===== src/rtl/spi_boot_ctrl.sv =====
// spi_boot_ctrl: SPI boot loader that validates a header frame, then writes the image into instruction memory.
// Holds the core in reset until the image has been written; all outputs are registered.
module spi_boot_ctrl #(
  parameter int DATA_WIDTH = 32,
  parameter int ADDR_WIDTH = 32,
  parameter logic [ADDR_WIDTH-1:0] BASE_ADDR = '0,
  parameter logic [7:0] MAGIC = 8'hA5,
  parameter logic [15:0] MAX_WORDS = 16'd4096
) (
  input  logic                  clk,
  input  logic                  reset,
  input  logic                  SS,
  input  logic [DATA_WIDTH-1:0] REG_DIN,
  output logic                  mem_req,
  output logic [ADDR_WIDTH-1:0] mem_addr,
  output logic [DATA_WIDTH-1:0] mem_wdata,
  input  logic                  mem_gnt,
  output logic                  core_rst,
  output logic                  boot_done,
  output logic                  boot_err,
  output logic [15:0]           words_loaded
);
  typedef enum logic [2:0] {IDLE, LOAD, WRITE, DONE, ERROR} state_t;
  state_t state_q, state_d;
  logic [2:0] ss_q;
  logic fe_q, ovr_q, ovr_d, req_q, req_d, crst_q, crst_d, done_q, done_d, err_q, err_d;
  logic [DATA_WIDTH-1:0] word_q, wdata_q, wdata_d;
  logic [ADDR_WIDTH-1:0] addr_q, addr_d;
  logic [15:0] rem_q, rem_d, words_q, words_d;
  logic hdr_ok;
  assign hdr_ok = (word_q[31:24] == MAGIC) && (word_q[15:0] <= MAX_WORDS);
  always_comb begin
    state_d = state_q;
    ovr_d = ovr_q;
    req_d = req_q;
    crst_d = crst_q;
    done_d = done_q;
    err_d = err_q;
    wdata_d = wdata_q;
    addr_d = addr_q;
    rem_d = rem_q;
    words_d = words_q;
    case (state_q)
      IDLE, ERROR: if (fe_q) begin
        if (!hdr_ok) begin
          state_d = ERROR;
          err_d = 1'b1;
        end else begin
          err_d = 1'b0;
          ovr_d = 1'b0;
          words_d = '0;
          addr_d = BASE_ADDR;
          rem_d = word_q[15:0];
          state_d = (word_q[15:0] == 16'd0) ? DONE : LOAD;
          done_d = (word_q[15:0] == 16'd0);
          crst_d = (word_q[15:0] != 16'd0);
        end
      end
      LOAD: if (fe_q) begin
        wdata_d = word_q;
        req_d = 1'b1;
        state_d = WRITE;
      end
      WRITE: begin
        ovr_d = ovr_q | fe_q;
        if (mem_gnt) begin
          req_d = 1'b0;
          addr_d = addr_q + ADDR_WIDTH'(4);
          rem_d = rem_q - 16'd1;
          words_d = words_q + 16'd1;
          // A frame that completed while we were stalled has already been lost.
          if (ovr_q | fe_q) begin
            state_d = ERROR;
            err_d = 1'b1;
          end else if (rem_q == 16'd1) begin
            state_d = DONE;
            done_d = 1'b1;
            crst_d = 1'b0;
          end else begin
            state_d = LOAD;
          end
        end
      end
      default: state_d = state_q;
    endcase
  end
  always_ff @(posedge clk or posedge reset) begin
    if (reset) begin
      ss_q <= 3'b111;
      fe_q <= 1'b0;
      word_q <= '0;
      state_q <= IDLE;
      ovr_q <= 1'b0;
      req_q <= 1'b0;
      crst_q <= 1'b1;
      done_q <= 1'b0;
      err_q <= 1'b0;
      wdata_q <= '0;
      addr_q <= BASE_ADDR;
      rem_q <= '0;
      words_q <= '0;
    end else begin
      ss_q <= {ss_q[1:0], SS};
      fe_q <= ss_q[1] & ~ss_q[2];
      word_q <= (ss_q[1] & ~ss_q[2]) ? REG_DIN : word_q;
      state_q <= state_d;
      ovr_q <= ovr_d;
      req_q <= req_d;
      crst_q <= crst_d;
      done_q <= done_d;
      err_q <= err_d;
      wdata_q <= wdata_d;
      addr_q <= addr_d;
      rem_q <= rem_d;
      words_q <= words_d;
    end
  end
  assign mem_req = req_q;
  assign mem_addr = addr_q;
  assign mem_wdata = wdata_q;
  assign core_rst = crst_q;
  assign boot_done = done_q;
  assign boot_err = err_q;
  assign words_loaded = words_q;
endmodule


===== config.mk =====
export PLATFORM = asap7
export DESIGN_NAME = spi_boot_ctrl
export DESIGN_NICKNAME = d
export VERILOG_FILES = /design/src/rtl/spi_boot_ctrl.sv
export SDC_FILE = /design/constraint.sdc
export NUM_CORES = 1
export LEC_CHECK = 0
export BUFFER_PORTS_ARGS = -buffer_cell BUFx2_ASAP7_75t_R
export CORE_MARGIN = 1
export CORE_UTILIZATION = 62
export CORNER = BC
export DETAILED_ROUTE_END_ITERATION = 10
export PLACE_DENSITY_LB_ADDON = 0.3
export SETUP_SLACK_MARGIN = 5.0
export SLEW_MARGIN = 20
export SYNTH_ARGS = -nofsm -noshare
export SYNTH_HDL_FRONTEND = slang
export SYNTH_SLANG_ARGS = --single-unit
export TNS_END_PERCENT = 20

===== constraint.sdc =====
# times in ps, capacitances in fF
create_clock -name clk -period 1180 [get_ports clk]
set_input_delay 118 -clock clk [delete_from_list [all_inputs] [get_ports clk]]
set_output_delay 118 -clock clk [all_outputs]
set_load 2 [all_outputs]

==> results.toml, run 1 <==
[die]
ioPinCount = 120
start_util = 0.630
die_h_um = 14.8
row_count = 47
die_w_um = 14.8
fp.coreArea_um2 = 162
die_area_um2 = 220

[routing]
totalWireLength_um = 1870
vias = 7099
wl_per_cell_um = 1.79
dr.first_iter.drc_count = 215
antenna_left = 0
drc_errors = 0
firstDrtPassIters = 4
viasPerCell = 6.83

[timing]
finalCriticalPeriod_ps = 406
fmax_ghz = 2.46
rsz0062_at_grt = "false"
setup_violations = 0
slew_headroom = 0.363
fin_ws_ps = 774
fin_skew_ps = 4.11
finalHoldViolCount = 0
slew_violations = 0
period_share = 0.344
setup_tns_ps = 0
worst_pin_slew_ps = 204

[grt]
grt.total_usage = 0.108
grt_pass1_vias = 6460
grt_overflow = 0
grt_pass1_wl_um = 3010
grt_max_degree = 77

[placed_design]
place_ws_ps = 784
gp_congestion = 0.604
port_buffers = 117
dp_hpwl_um = 1320

[logic_synthesis]
seq_area_frac_synth = 0.514
synth_area_leader_cell = "DFFASRHQNx1"
synthFlopType = "DFFASRHQNx1"
synth.most_common_cell = "DFFASRHQNx1"
synthTopCellsByArea = "DFFASRHQNx1, OA21x2, NAND2x1"
syn_inst = 697
synth.cell_area_um2 = 102
synth_seq_cells = 138
yosysTopAreaCellShare = 0.514
synthArstFlopShare = 1.00
yosysWarnings = 1
syn_area_per_cell_um2 = 0.146
ys_top_cells_by_count = "DFFASRHQNx1, INVx1, OA21x2"
yosysUniqueCellTypes = 37

[setup_path]
cp.required_ps = 1227
cp-end-kind = "flop"
worst-path-max-fanout = 30
rr_startpoint = "state_q[1]"
r2r_slack_ps = 774
crit_path_start_kind = "flop"
slowest_delay_ps = 102
crit_path_cell_trace = "INVx1 -> AND3x1 -> NAND2x1 -> NAND2x2 -> AND4x1 -> AO21x1"
crit_arrival_ps = 452
r2r_cells = 6
worstSetupStartpoint = "state_q[1]"
worstSetupPathType = "flop to flop"
cpMaxStageDelayCell = "NAND2x1"
worstReg2RegEnd = "words_loaded[14]"

[clock_network]
cts_tree = "built"
insertion_delay_ps = 63
post_cts.repair.setup_buffers = 0
numCtsBuffers = 17
cts_hold_buf = 0
cts-resized-gates = 0
clkSlewWorstSetupHoldPaths_ps = 11
clock-sinks = 138
cts-root-buf = "BUFx4"
clk_path_buf_depth = 2
cts_htree_levels = 4

[hold_path]
hold_start = "ss_q[0]"
hold_depth = 1
hold_class = "flop to flop"
holdPathEnd = "ss_q[1]"

[pwr]
p_total_mw = 0.343
p_leak_nw = 64.1
p_per_area_mw_per_mm2 = 2820
ir_worst_vdd_v = 0.00150

[finish]
antenna_cells = 0
syn2layout_area_growth_pct = 19.3
fin_nets = 968
drive_gt1_frac = 0.320
fillers = 791
fin_util = 0.752

[status]
status = "complete, no violations"

[run]
max_cap_violations = 0
-- state kept, by name (all words and copies together) (netlist names) --
signal and count:
boot_done 1, mem_addr 30, boot_err 1, ss_q 3, state_q 3, word_q 32
fe_q 1, core_rst 1, rem_q 16, mem_wdata 32, ovr_q 1, words_loaded 16
mem_req 1
-- logic make-up after synthesis --
| group | count (synthesis) | share of synthesized area |
|---|---|---|
| simple gates | 207 | 0.186 |
| compound gates | 189 | 0.196 |
| buf+inv | 143 | 0.0753 |
| flops | 138 | 0.514 |
| xor+xnor | 18 | 0.0288 |
| other cells | 2 | 0.000859 |
-- cell usage in the layout, fill, tap and decap left out, types with 19 or more instances in the layout --
cell type    Yosys  routed
AND2x2          28      28
OAI21x1         28      28
OR3x1           19      19
TIEHIx1          1     138
AO21x1          49      49
DFFASRHQNx1    138     138
BUFx2           32     118
NAND2x1         73      72
OA21x2          81      81
AND3x1          34      34
INVx1          102     101
-- layout make-up --
cell class	instances	area, um2	share of cell area
Inverter	102	4.49	0.0369
Tie cell	140	6.12	0.0504
Tap cell	94	2.74	0.0226
Sequential cell	138	52.3	0.430
Multi-Input combinational cell	414	41.8	0.344
Clock buffer	24	4.67	0.0384
Clock inverter	8	0.671	0.00552
Timing Repair Buffer	119	8.70	0.0716
-- how the worst max path moves through the flow --
| stage | slack (ps) | depth (start not counted) | to |
|---|---|---|---|
| after floorplan | 700 | 1 | core_rst |
| after global placement | 787 | 5 | core_rst |
| after detailed placement | 784 | 5 | core_rst |
| after CTS | 780 | 5 | core_rst |
| after global routing | 755 | 6 | words_loaded[14] |
| final | 774 | 6 | words_loaded[14] |
-- through the flow --
stage	cell area, um2	instances	hold WS [ps]
floorplan	108	835	30.8
global placement	116	1007	31.1
detailed placement	116	1007	33.1
CTS	122	1039	33.4
global route	122	1039	34.9
finish	122	1039	33.0
-- power by group --
| group | total [mW] | internal [mW] | switching (mW) | leakage, nW |
|---|---|---|---|---|
| Combinational | 0.0268 | 0.0117 | 0.0150 | 44.2 |
| Sequential | 0.131 | 0.124 | 0.00714 | 15.0 |
| Clock | 0.185 | 0.113 | 0.0723 | 4.88 |
| Total | 0.343 | 0.249 | 0.0944 | 64.1 |
-- critical path: cells and delay by family (launching register included) --
| family | cells | cell delay (ps) |
|---|---|---|
| compound gates | 1 | 12 |
| buf+inv | 1 | 18 |
| flops | 1 | 48 |
| simple gates | 4 | 300 |
-- routing by layer --
| metal | global-route usage | part of all wire | wire length, um | vias up |
|---|---|---|---|---|
| M6 | 0 | 0 | 0 | 0 |
| M5 | 0.0316 | 0.034 | 63 | 0 |
| M4 | 0.0470 | 0.13 | 236 | 77 |
| M2 | 0.243 | 0.34 | 634 | 3868 |
| M3 | 0.210 | 0.50 | 931 | 523 |
| M7 | 0 | 0 | 0 | - |
| M1 | - | - | - | 2631 |
Power figures use the tool's default switching activity.
==> inputs of run 2 (changes only) <==
--- a/config.mk
+++ b/config.mk
@@ -5,9 +5,10 @@
 export SDC_FILE = /design/constraint.sdc
 export NUM_CORES = 1
 export LEC_CHECK = 0
+export ABC_AREA = 1
 export BUFFER_PORTS_ARGS = -buffer_cell BUFx2_ASAP7_75t_R
 export CORE_MARGIN = 1
-export CORE_UTILIZATION = 62
+export CORE_UTILIZATION = 53
 export CORNER = BC
 export DETAILED_ROUTE_END_ITERATION = 10
 export PLACE_DENSITY_LB_ADDON = 0.3
==> constraint.sdc (replaced) <==
# times in ps, capacitances in fF
create_clock -name clk -period 360 [get_ports clk]
set_input_delay 36 -clock clk [delete_from_list [all_inputs] [get_ports clk]]
set_output_delay 36 -clock clk [all_outputs]
set_load 2 [all_outputs]
==> results.toml, run 2 <==
[setup_path]
worstSetupPathType = "flop to flop"
cp.required_ps = 405
cp_top_family = "simple AND/OR/NAND/NOR gates"
critPathBufInv = 3
r2r_slack_ps = 82
worst-path-max-fanout = 27
cp-end-kind = "flop"
crit_path_start_kind = "flop"
slowest_delay_ps = 55
cpMaxStageDelayCell = "DFFASRHQNx1"
crit_arrival_ps = 323
crit_path_cell_trace = "INVx2 -> AND3x2 -> AO21x1 -> INVx1 -> NAND2x2 -> BUFx6f -> NAND2x1 -> OAI21x1"

[finish]
fin_util = 0.649
drive_gt1_frac = 0.243
fillers = 1199
final_cell_mix = "BUFx2, DFFASRHQNx1, TIEHIx1"
syn2layout_area_growth_pct = 20.8
instances_no_fill = 1307
finalInstanceArea_um2 = 144
antenna_cells = 0
fin_nets = 1220
layout_commonest_cell = "BUFx2"

[logic_synthesis]
ys_top_cells_by_count = "DFFASRHQNx1, INVx1, NAND2x1"
synth_area_leader_cell = "DFFASRHQNx1"
yosysUniqueCellTypes = 30
synthFlopType = "DFFASRHQNx1"
seq_area_frac_synth = 0.438
yosysWarnings = 1
synth.cell_area_um2 = 119
syn_area_per_cell_um2 = 0.134
syn_inst = 889
synth.most_common_cell = "DFFASRHQNx1"
synthArstFlopShare = 1.00
synth_seq_cells = 138
yosysTopAreaCellShare = 0.438
synthTopCellsByArea = "DFFASRHQNx1, NAND2x1, NOR2x1"

[clock_network]
cts_tree = "built"
clk_path_buf_depth = 2
cts-root-buf = "BUFx4"
clkSlewWorstSetupHoldPaths_ps = 13
numCtsBuffers = 17
post_cts.repair.setup_buffers = 0
clock-sinks = 138
cts_htree_levels = 4
insertion_delay_ps = 63

[timing]
fin_skew_ps = 4.95
fmax_ghz = 3.59
setup_tns_ps = 0
rsz0062_at_grt = "false"
finalHoldViolCount = 0
slew_headroom = 0.403
period_share = 0.773
fin_ws_ps = 81.8
worst_pin_slew_ps = 191
finalCriticalPeriod_ps = 278
setup_violations = 0
slew_violations = 0
holdWs_ps = 5.99

[routing]
totalWireLength_um = 2270
firstDrtPassIters = 4
wl_m4_um = 222
viasPerCell = 6.40
wl_per_cell_um = 1.73
wl_m3_um = 1160
dr.first_iter.drc_count = 172
wl_m2_um = 816
routed.top_layer = "M5"
antenna_left = 0
vias = 8368
drc_errors = 0

[pwr]
p_comb_frac = 0.102
switchingPower_mw = 0.348
p_seq_frac = 0.367
netSwitchingFraction = 0.320
p_per_area_mw_per_mm2 = 7540
p_leak_nw = 73.0
p_total_mw = 1.09
ir_worst_vdd_v = 0.00336
clockPowerShare = 0.531
p_int_mw = 0.739

[grt]
grt_pass1_vias = 7739
grt_pass1_wl_um = 3690
grt_max_degree = 78
grt.total_usage = 0.0983
grt_overflow = 0

[status]
status = "complete, no violations"

[hold_path]
hold_class = "input port to flop"

[die]
die_area_um2 = 289
row_count = 55
ioPinCount = 120
start_util = 0.537
fp.coreArea_um2 = 222
die_w_um = 17.0
die_h_um = 17.0

[placed_design]
dp.cells = 1227
gp_congestion = 0.559
dp_hpwl_um = 1620
post_dp_cell_area_um2 = 135
port_buffers = 117
place_ws_ps = 89.3

[run]
max_cap_violations = 0
-- run 2: cell count changes in the layout (fill, tap and decap cells not counted), moves of 11 or more --
| cell | delta |
|---|---|
| AO21x1 | +50 |
| BUFx2 | +48 |
| INVx1 | +33 |
| NAND2x1 | +47 |
| NAND3x1 | +14 |
| NOR2x1 | +97 |
| OA21x2 | -66 |
| OAI21x1 | +46 |
| OR2x2 | -11 |
| OR3x1 | -17 |
| XNOR2x2 | -15 |
| XOR2x2 | +31 |
-- run 2: repair_timing --
action / CTS / global route
endpoints found under the hold margin: 33 / 1
hold buffers: 47 / 1
setup endpoints to repair: 0 / 0
resized for setup: 0 / 0
-- run 2: kinds of logic (layout without fill, tap and decap cells) --
family / Yosys count / in the layout / share of synthesized area
and+or+nand+nor: 330 / 330 / 0.261
AOI/OAI and AO/OA: 206 / 206 / 0.176
buffers and inverters: 181 / 351 / 0.0814
DFF: 138 / 138 / 0.438
xor gates and xnor gates: 31 / 31 / 0.0417
other: 2 / 140 / 0.000733
adders and majority gates: 1 / 1 / 0.00110
-- run 2: final timing paths --
path                            cells after the start        start               to
worst min register to register                      1      ss_q[0]          ss_q[1]
worst max-delay path                                8   state_q[1]  words_loaded[2]
worst min-delay path                                4  REG_DIN[25]       word_q[25]
worst max register to register                      8   state_q[1]  words_loaded[2]
max in group asynchronous                           3        reset         rem_q[0]
min in group asynchronous                           2        reset        boot_done
-- run 2: worst register-to-register path, stage delays in order, from the launching register on --
cell and delay (ps):
DFFASRHQNx1 55, INVx2 18, AND3x2 31, AO21x1 21
INVx1 22, NAND2x2 49, BUFx6f 37, NAND2x1 23
OAI21x1 7
-- run 2: area by class of cell --
type                            instances  area [um2]  share of cell area
Clock buffer                           19        3.67              0.0255
Clock inverter                         13        1.91              0.0132
Inverter                              143        6.43              0.0446
Multi-Input combinational cell        568        57.2               0.397
Sequential cell                       138        52.3               0.363
Tap cell                              110        3.21              0.0223
Tie cell                              140        6.12              0.0425
Timing Repair Buffer                  176        13.3              0.0921
-- run 2: metal layers --
metal | vias to the layer above | global-route usage
M2 | 4586 | 0.222
M6 | 0 | 0
M5 | 0 | 0.0261
M4 | 70 | 0.0300
M1 | 3254 | -
M7 | - | 0
M3 | 458 | 0.203
-- run 2: power by group through the flow --
stage          registers, mW  logic, mW  clock network, mW
6_report               0.399      0.111              0.577
3_5_place_dp           0.407     0.0989                  0
5_1_grt                0.400      0.117              0.603
3_3_place_gp           0.407     0.0988                  0
4_1_cts                0.399      0.110              0.583
2_1_floorplan          0.406     0.0817                  0
==> inputs of run 3 (changes only) <==
==> constraint.sdc (replaced) <==
# times in ps, capacitances in fF
create_clock -name clk -period 230 [get_ports clk]
set_input_delay 23 -clock clk [delete_from_list [all_inputs] [get_ports clk]]
set_output_delay 23 -clock clk [all_outputs]
set_load 2 [all_outputs]
==> results.toml, run 3 (same netlist as run 2, synthesis figures left out) <==
[status]
status = "complete, no violations"

[pwr]
netSwitchingFraction = 0.340
clockPowerShare = 0.528
p_comb_frac = 0.123
p_per_area_mw_per_mm2 = 11500
switchingPower_mw = 0.604
p_int_mw = 1.17
p_leak_nw = 85.5
ir_worst_vdd_v = 0.00513
p_seq_frac = 0.349

[setup_path]
r2r_slack_ps = 2
crit_path_cell_trace = "NAND2x1 -> NOR3x1 -> NAND2x1 -> OAI21x1 -> NAND2x1 -> OAI21x1 -> NAND2x2 -> BUFx3 -> BUFx12f -> OAI21x1 -> NAND2x1"
cpMaxStageDelayCell = "DFFASRHQNx1"
critPathBufInv = 2
cpMostUsedCell = "NAND2x1"
crit_path_start_kind = "flop"
slowest_delay_ps = 50
cp.required_ps = 277
worstSetupStartpoint = "word_q[3]"
cp-end-kind = "flop"
worstReg2RegEnd = "core_rst"
worstSetupPathType = "flop to flop"
crit_arrival_ps = 275
r2r_cells = 11
cp_top_family = "simple AND/OR/NAND/NOR gates"
rr_startpoint = "word_q[3]"
worst-path-max-fanout = 11

[clock_network]
clk_path_buf_depth = 2
insertion_delay_ps = 65
cts-root-buf = "BUFx4"
cts_tree = "built"
cts_htree_levels = 4
clock-sinks = 138
clkSlewWorstSetupHoldPaths_ps = 16
numCtsBuffers = 17

[die]
die_area_um2 = 289
fp.coreArea_um2 = 222
row_count = 55
start_util = 0.537
die_h_um = 17.0
ioPinCount = 120
die_w_um = 17.0

[finish]
multiInputGateArea_um2 = 57.9
seq_area_um2 = 52.3
instances_no_fill = 1398
layout_commonest_cell = "BUFx2"
final_cell_mix = "BUFx2, DFFASRHQNx1, TIEHIx1"
finalInstanceArea_um2 = 155
fin_nets = 1311
syn2layout_area_growth_pct = 29.7
drive_gt1_frac = 0.309
fillers = 1137
antenna_cells = 0

[hold_path]
hold_start = "REG_DIN[28]"
hold_class = "input port to flop"
hold_depth = 5
holdPathEnd = "word_q[28]"

[routing]
dr.first_iter.drc_count = 177
wl_m3_um = 1290
drc_errors = 0
viasPerCell = 6.37
vias = 8906
firstDrtPassIters = 6
wl_m2_um = 858
antenna_left = 0
wl_m4_um = 226
wl_per_cell_um = 1.76
totalWireLength_um = 2460

[timing]
finalHoldViolCount = 0
worst_pin_slew_ps = 122
rsz0062_at_grt = "true"
setup_violations = 0
fmax_ghz = 4.38
fin_skew_ps = 6.18
finalCriticalPeriod_ps = 228
slew_headroom = 0.618
slew_violations = 0
fin_ws_ps = 1.93
period_share = 0.992

[placed_design]
dp.cells = 1254
dp_hpwl_um = 1700
port_buffers = 117
gp_congestion = 0.559
post_dp_cell_area_um2 = 138
place_ws_ps = 8.04

[run]
max_cap_violations = 0

[grt]
grt_max_degree = 54
grt_pass1_vias = 8351
grt.total_usage = 0.104
grt_pass1_wl_um = 3920
grt_overflow = 0
[run 3: cell types whose count changed in the layout (fill, tap and decap cells not counted), moves of 3 or more]
cell / previous run / this run
BUFx3: 6 / 48
BUFx2: 166 / 202
NAND2x1: 119 / 107
NAND2x2: 1 / 13
BUFx12f: 0 / 5
CKINVDCx6p67: 1 / 6
INVx1: 134 / 130
INVx2: 7 / 11
INVx4: 4 / 1
[run 3: worst max-delay path by stage]
stage	to	slack, ps	depth (start not counted)
floorplan	words_loaded[13]	14	10
global route	core_rst	-5	11
finish	core_rst	2	11
CTS	mem_addr[30]	3	10
detailed placement	words_loaded[15]	8	10
global placement	words_loaded[13]	9	10
[run 3: metrics by stage]
stage	util	power, mW	hold WS (ps)	setup TNS, ps
floorplan	-	0.763	13.0	0
global placement	0.620	0.800	24.1	0
detailed placement	0.620	0.801	24.1	0
CTS	0.679	1.77	0.00777	0
global route	0.697	1.83	2.13	-59.8
finish	0.697	1.78	3.50	0
[run 3: power groups by stage]
stage / logic [mW] / registers [mW] / clock network [mW]
5_1_grt: 0.231 / 0.622 / 0.973
4_1_cts: 0.203 / 0.622 / 0.944
3_5_place_dp: 0.165 / 0.636 / 0
6_report: 0.219 / 0.621 / 0.938
2_1_floorplan: 0.128 / 0.636 / 0
3_3_place_gp: 0.165 / 0.635 / 0
[run 3: routing by layer]
metal / up-vias / share of wire / global-route usage
M1: 3436 / - / -
M2: 4852 / 0.35 / 0.233
M3: 532 / 0.53 / 0.218
M4: 86 / 0.092 / 0.0265
M5: 0 / 0.031 / 0.0295
M6: 0 / 0 / 0
M7: - / 0 / 0
[run 3: layout make-up]
type / count / area share
multi-input combinational: 568 / 0.374
clock buffer: 17 / 0.0218
tap: 110 / 0.0207
tie: 140 / 0.0396
sequential: 138 / 0.338
clock inverter: 15 / 0.0222
timing repair buffer: 267 / 0.141
inverter: 143 / 0.0421
[run 3: worst reg2reg max path: cells and delay by family, from the launching register on]
family | cells | stage delay (ps)
DFF | 1 | 50
AOI/OAI and AO/OA | 3 | 37
buffers and inverters | 2 | 36
and+or+nand+nor | 6 | 87
[run 3: what timing repair did]
action | 4_1_cts | 5_1_grt
hold endpoints to repair | 52 | 2
setup buffers | 0 | 23
setup endpoints to repair | 34 | 48
gates resized for setup | 3 | 30
hold buffers | 84 | 1
gates cloned | 0 | 4
pin swaps | 0 | 19
